==> config.mk <==
export PLATFORM = asap7
export DESIGN_NAME = conv_input_ctrl
export DESIGN_NICKNAME = d
export VERILOG_FILES = /design/src/rtl/conv_input_ctrl.sv
export SDC_FILE = /design/constraint.sdc
export NUM_CORES = 1
export LEC_CHECK = 0
export ABC_AREA = 1
export ABC_CLOCK_PERIOD_IN_PS = 800
export BUFFER_PORTS_ARGS = -buffer_cell BUFx4_ASAP7_75t_R
export CAP_MARGIN = 20
export CORE_UTILIZATION = 32
export CORNER = BC
export DETAILED_ROUTE_END_ITERATION = 6
export SLEW_MARGIN = 20
export SYNTH_ARGS = -nofsm -noshare
export SYNTH_HDL_FRONTEND = slang
export SYNTH_SLANG_ARGS = --single-unit
==> constraint.sdc <==
# times in ps, capacitances in fF
create_clock -name clk -period 800 [get_ports clk]
set_input_delay 160 -clock clk [delete_from_list [all_inputs] [get_ports clk]]
set_output_delay 160 -clock clk [all_outputs]
set_load 1 [all_outputs]
==> src/rtl/conv_input_ctrl.sv <==
// conv_input_ctrl
//   Front end for the conversion display stage. Synchronises and debounces
//   three active-low pushbuttons, latches the selected display mode
//   (BIN/DEC/HEX) so it holds after release, and produces a 4-bit value from a
//   free-running prescaled up/down counter.
//
// Ports
//   clk        system clock, rising edge
//   rst        asynchronous active-high reset
//   btn_n[2:0] raw active-low buttons: [0]=BIN [1]=DEC [2]=HEX
//   run        counter steps on ticks when 1
//   up         count direction: 1 up, 0 down
//   clr        holds counter and prescaler at 0 when 1
//   mode_out   latched mode, active-low one-hot (3'b111 = none selected)
//   value_out  current counter value
//   tick_out   one-cycle pulse on each counter step

// conv_input_db
//   One button lane: 2-flop synchroniser, stable-count debouncer, and
//   falling-edge (press) detection on the debounced state.
//
// Ports
//   clk, rst   as above
//   btn_n_raw  raw active-low button
//   press      one-cycle pulse when the debounced state falls 1->0
module conv_input_db #(
    parameter int DEBOUNCE_CYCLES = 500000
) (
    input  logic clk,
    input  logic rst,
    input  logic btn_n_raw,
    output logic press
);
    localparam int CW = $clog2(DEBOUNCE_CYCLES);

    logic [1:0]    sync_q, sync_d;
    logic          db_q, db_d;
    logic          db_prev_q, db_prev_d;
    logic [CW-1:0] cnt_q, cnt_d;

    always_comb begin
        sync_d    = {sync_q[0], btn_n_raw};
        db_prev_d = db_q;
        db_d      = db_q;
        cnt_d     = '0;
        // Count only while the synced input disagrees; any agreement restarts.
        if (sync_q[1] != db_q) begin
            if (cnt_q == CW'(DEBOUNCE_CYCLES - 1)) begin
                db_d = sync_q[1];
            end else begin
                cnt_d = cnt_q + CW'(1);
            end
        end
    end

    always_ff @(posedge clk or posedge rst) begin
        if (rst) begin
            sync_q    <= 2'b11;
            db_q      <= 1'b1;
            db_prev_q <= 1'b1;
            cnt_q     <= '0;
        end else begin
            sync_q    <= sync_d;
            db_q      <= db_d;
            db_prev_q <= db_prev_d;
            cnt_q     <= cnt_d;
        end
    end

    assign press = db_prev_q & ~db_q;
endmodule

module conv_input_ctrl #(
    parameter int DEBOUNCE_CYCLES = 500000,
    parameter int TICK_CYCLES     = 50000000
) (
    input  logic       clk,
    input  logic       rst,
    input  logic [2:0] btn_n,
    input  logic       run,
    input  logic       up,
    input  logic       clr,
    output logic [2:0] mode_out,
    output logic [3:0] value_out,
    output logic       tick_out
);
    // Keep at least one prescaler bit so TICK_CYCLES=1 still elaborates.
    localparam int PW = (TICK_CYCLES > 1) ? $clog2(TICK_CYCLES) : 1;

    logic [2:0]    press;
    logic [2:0]    ctl_s1_q, ctl_s1_d;   // {clr, up, run}
    logic [2:0]    ctl_s2_q, ctl_s2_d;
    logic [2:0]    mode_q, mode_d;
    logic [PW-1:0] presc_q, presc_d;
    logic [3:0]    value_q, value_d;
    logic          tick_q, tick_d;
    logic          run_s, up_s, clr_s;

    for (genvar i = 0; i < 3; i++) begin : g_btn
        conv_input_db #(.DEBOUNCE_CYCLES(DEBOUNCE_CYCLES)) u_db (
            .clk       (clk),
            .rst       (rst),
            .btn_n_raw (btn_n[i]),
            .press     (press[i])
        );
    end

    assign run_s = ctl_s2_q[0];
    assign up_s  = ctl_s2_q[1];
    assign clr_s = ctl_s2_q[2];

    always_comb begin
        ctl_s1_d = {clr, up, run};
        ctl_s2_d = ctl_s1_q;

        // Highest-numbered press wins; releases never touch the mode.
        mode_d = mode_q;
        if (press[2])      mode_d = 3'b011;
        else if (press[1]) mode_d = 3'b101;
        else if (press[0]) mode_d = 3'b110;

        presc_d = presc_q;
        value_d = value_q;
        tick_d  = 1'b0;
        if (clr_s) begin
            presc_d = '0;
            value_d = 4'd0;
        end else if (run_s) begin
            if (presc_q == PW'(TICK_CYCLES - 1)) begin
                presc_d = '0;
                tick_d  = 1'b1;
                value_d = up_s ? value_q + 4'd1 : value_q - 4'd1;
            end else begin
                presc_d = presc_q + PW'(1);
            end
        end
    end

    always_ff @(posedge clk or posedge rst) begin
        if (rst) begin
            ctl_s1_q <= '0;
            ctl_s2_q <= '0;
            mode_q   <= 3'b111;
            presc_q  <= '0;
            value_q  <= '0;
            tick_q   <= 1'b0;
        end else begin
            ctl_s1_q <= ctl_s1_d;
            ctl_s2_q <= ctl_s2_d;
            mode_q   <= mode_d;
            presc_q  <= presc_d;
            value_q  <= value_d;
            tick_q   <= tick_d;
        end
    end

    assign mode_out  = mode_q;
    assign value_out = value_q;
    assign tick_out  = tick_q;
endmodule

==> out/results.ini <==
[status]
status = finished clean

[clock_network]
clock_sinks = 109
ctsHoldBuffers = 0
cts_max_path_buffers = 2
clkTransAtPathRegs_ps = 24
cts_setup_buffers = 0
cts-root-buf = BUFx4
cts_tree = done
htree_num_levels = 3
cts_buffers = 9
cts_resized = 0
clkLatencyLatePin_ps = 52

[finish]
final_layout_size_suffix_gt1_share_pct = 14.0
antenna_cells = 0
ff_latch_area_um2 = 41.3
nets = 791
stdcell_area_um2 = 103
utilization_pct = 36.6
multi_input_area_um2 = 44.5
syn_to_final_growth_pct = 12.6
fill_cells = 1379

[global_routing]
busiest_layer = M2
grt_overflow = 0
grt_max_degree = 64
grt_use_total_pct = 5.08
grt_pass1_vias = 5183
grt_pass1_wl_mm = 2.44
use_m2_pct = 12.4
use_m3_pct = 10.1
use_m4_pct = 1.35

[placed_design]
gp_congestion = 0.565
dpl_cell_area_um2 = 101
portBuffers = 15
place_hpwl_mm = 1.06

[floorplan]
fp-row-count = 62
io_pins = 16
die_h_um = 18.9
core-area_um2 = 282
dieWidth_um = 18.9
start_util_pct = 32.5
die_area_um2 = 358

[timing]
rsz0062_at_grt = no
drv_slew = 0
worst_pin_slew_ps = 185
hold_viol = 0
finalSetupTns_ps = 0
finalSetupViolations = 0
maxSlewHeadroom_pct = 42.2
fmax_mhz = 3190
post-route-period-util_pct = 39.2
fin_skew_ps = 4.77
min_period_ps = 314

[setup_path]
r2r_setup_slack_ps = 552
regToRegEndpoint = presc_q[21]
r2r_start = ctl_s2_q[2]
end_kind = primary output
crit_path_max_fanout = 4
critPathLaunchType = flop
r2r.worst_path.cells = 6
crit_type = reg2out
crit_arrival_ps = 154
crit_required_ps = 640

[yosys]
ys_warn_count = 1
synth_seq_cells = 109
avgSynthCellArea_um2 = 0.140
yosys_most_used_dff = DFFASRHQNx1
synth_area_um2 = 91.6
synthTopCellsByArea = DFFASRHQNx1 (45%), NOR2x1 (8.9%), NAND2x1 (8.1%)
synth_common_cells = DFFASRHQNx1 (109), INVx1 (109), NOR2x1 (93), NAND2x1 (85), AND3x1 (55)
synthArstFlopShare_pct = 100
synthDistinctLibCells = 31
seq_area_frac_synth_pct = 45.1
synth_area_leader_cell = DFFASRHQNx1
synth_top_area_share_pct = 45.1
netlist_instances = 656

[hold_path]
hold_path_end = g_btn[0].u_db.sync_q[1]
holdPathStages = 1
min-delay-start = g_btn[0].u_db.sync_q[0]
hold_class = reg2reg

[power_and_ir_drop]
power.density_nw_per_um2 = 2660
leakage_nw = 43.6
ir_drop_uv = 907

[job]
cap_violations = 0

[routing]
dr.first_iter.drc_count = 141
viasPerCell = 6.06
vias = 5519
drt-wirelength-per-cell_um = 1.57
drc = 0
drt_pass1_iterations = 2
final_antenna_net_count = 0
wl_mm = 1.43

per-layer routing:
metal,vias to the layer above,wire length [um]
M2,3148,636
M4,16,69
M1,2196,-
M6,0,0
M5,0,17
M7,-,0
M3,159,710
power breakdown:
group / internal [mW] / switching, mW / total [mW]
clock: 0.0438 / 0.0764 / 0.120
combinational: 0.00835 / 0.0195 / 0.0279
sequential: 0.123 / 0.00384 / 0.126
total: 0.175 / 0.0997 / 0.275
cells in the final DEF (no fill, tap or decap), types with 2 or more instances in the layout:
| master | synthesis | routed |
|---|---|---|
| DFFASRHQNx1 | 109 | 109 |
| AND3x1 | 55 | 55 |
| AND2x2 | 24 | 24 |
| INVx2 | 2 | 3 |
| XOR2x2 | 12 | 12 |
| INVx5 | 0 | 2 |
| AND4x1 | 13 | 13 |
| AOI21x1 | 20 | 20 |
| BUFx4 | 0 | 24 |
| OR4x1 | 9 | 9 |
| OR3x1 | 3 | 3 |
| NAND2x2 | 5 | 5 |
| INVx1 | 109 | 108 |
| NOR3x1 | 13 | 13 |
| OR2x2 | 4 | 4 |
| NOR2x1 | 93 | 93 |
| NOR3x2 | 3 | 3 |
| TIEHIx1 | 1 | 109 |
| NOR2x2 | 12 | 12 |
| OA21x2 | 6 | 6 |
| AO21x1 | 22 | 22 |
| XNOR2x2 | 6 | 6 |
| CKINVDCx6p67 | 0 | 2 |
| NAND2x1 | 85 | 85 |
| NAND3x2 | 2 | 2 |
| NAND3x1 | 13 | 13 |
| OAI21x1 | 21 | 21 |
worst max-delay path by stage:
stage                 startpoint                       to  slack, ps  cells after the start
floorplan                    rst  g_btn[0].u_db.db_prev_d        339                      1
finish              value_out[0]             value_out[0]        486                      2
CTS                 value_out[0]             value_out[0]        484                      2
detailed placement           rst              presc_q[19]        477                      3
global placement             rst              presc_q[19]        479                      3
global route        value_out[0]             value_out[0]        479                      2
sequential cells by signal, indices dropped and copies added (netlist names):
signal                count
tick_out                  1
g_btn.u_db.cnt_q         57
g_btn.u_db.db_prev_d      3
ctl_s1_q                  3
g_btn.u_db.sync_q         6
ctl_s2_q                  3
g_btn.u_db.db_prev_q      3
presc_q                  26
value_out                 4
mode_out                  3
cell families (layout without fill, tap and decap cells):
logic type      count (synthesis)  after routing  share of synthesized area, %
buf+inv                       120            143                          6.26
fa+ha+maj                       1              1                         0.223
flops                         109            109                          45.1
xor+xnor                       18             18                          3.15
simple gates                  336            336                          36.8
other cells                     1            109                        0.0478
compound gates                 71             71                          8.40
critical path, cell delays in order (launching register included):
cell,delay (ps)
DFFASRHQNx1,55
INVx1,23
BUFx4,24
area by class of cell:
type | count | share of cell area (%)
sequential | 109 | 40.1
clock buffer | 11 | 1.19
tap | 124 | 3.50
inverter | 111 | 4.75
tie | 109 | 4.62
multi-input combinational | 426 | 43.1
clock inverter | 5 | 1.19
timing repair buffer | 16 | 1.57
metrics by stage:
| stage | total power [mW] | worst slack (ps) | instances | hold WS (ps) |
|---|---|---|---|---|
| 3_3_place_gp | 0.158 | 479 | 895 | 31.1 |
| 6_report | 0.275 | 486 | 911 | 29.0 |
| 5_1_grt | 0.285 | 479 | 911 | 32.1 |
| 4_1_cts | 0.278 | 484 | 911 | 30.4 |
| 3_5_place_dp | 0.159 | 477 | 895 | 31.3 |
| 2_1_floorplan | 0.154 | 339 | 764 | 30.8 |
Power figures use the tool's default switching activity.
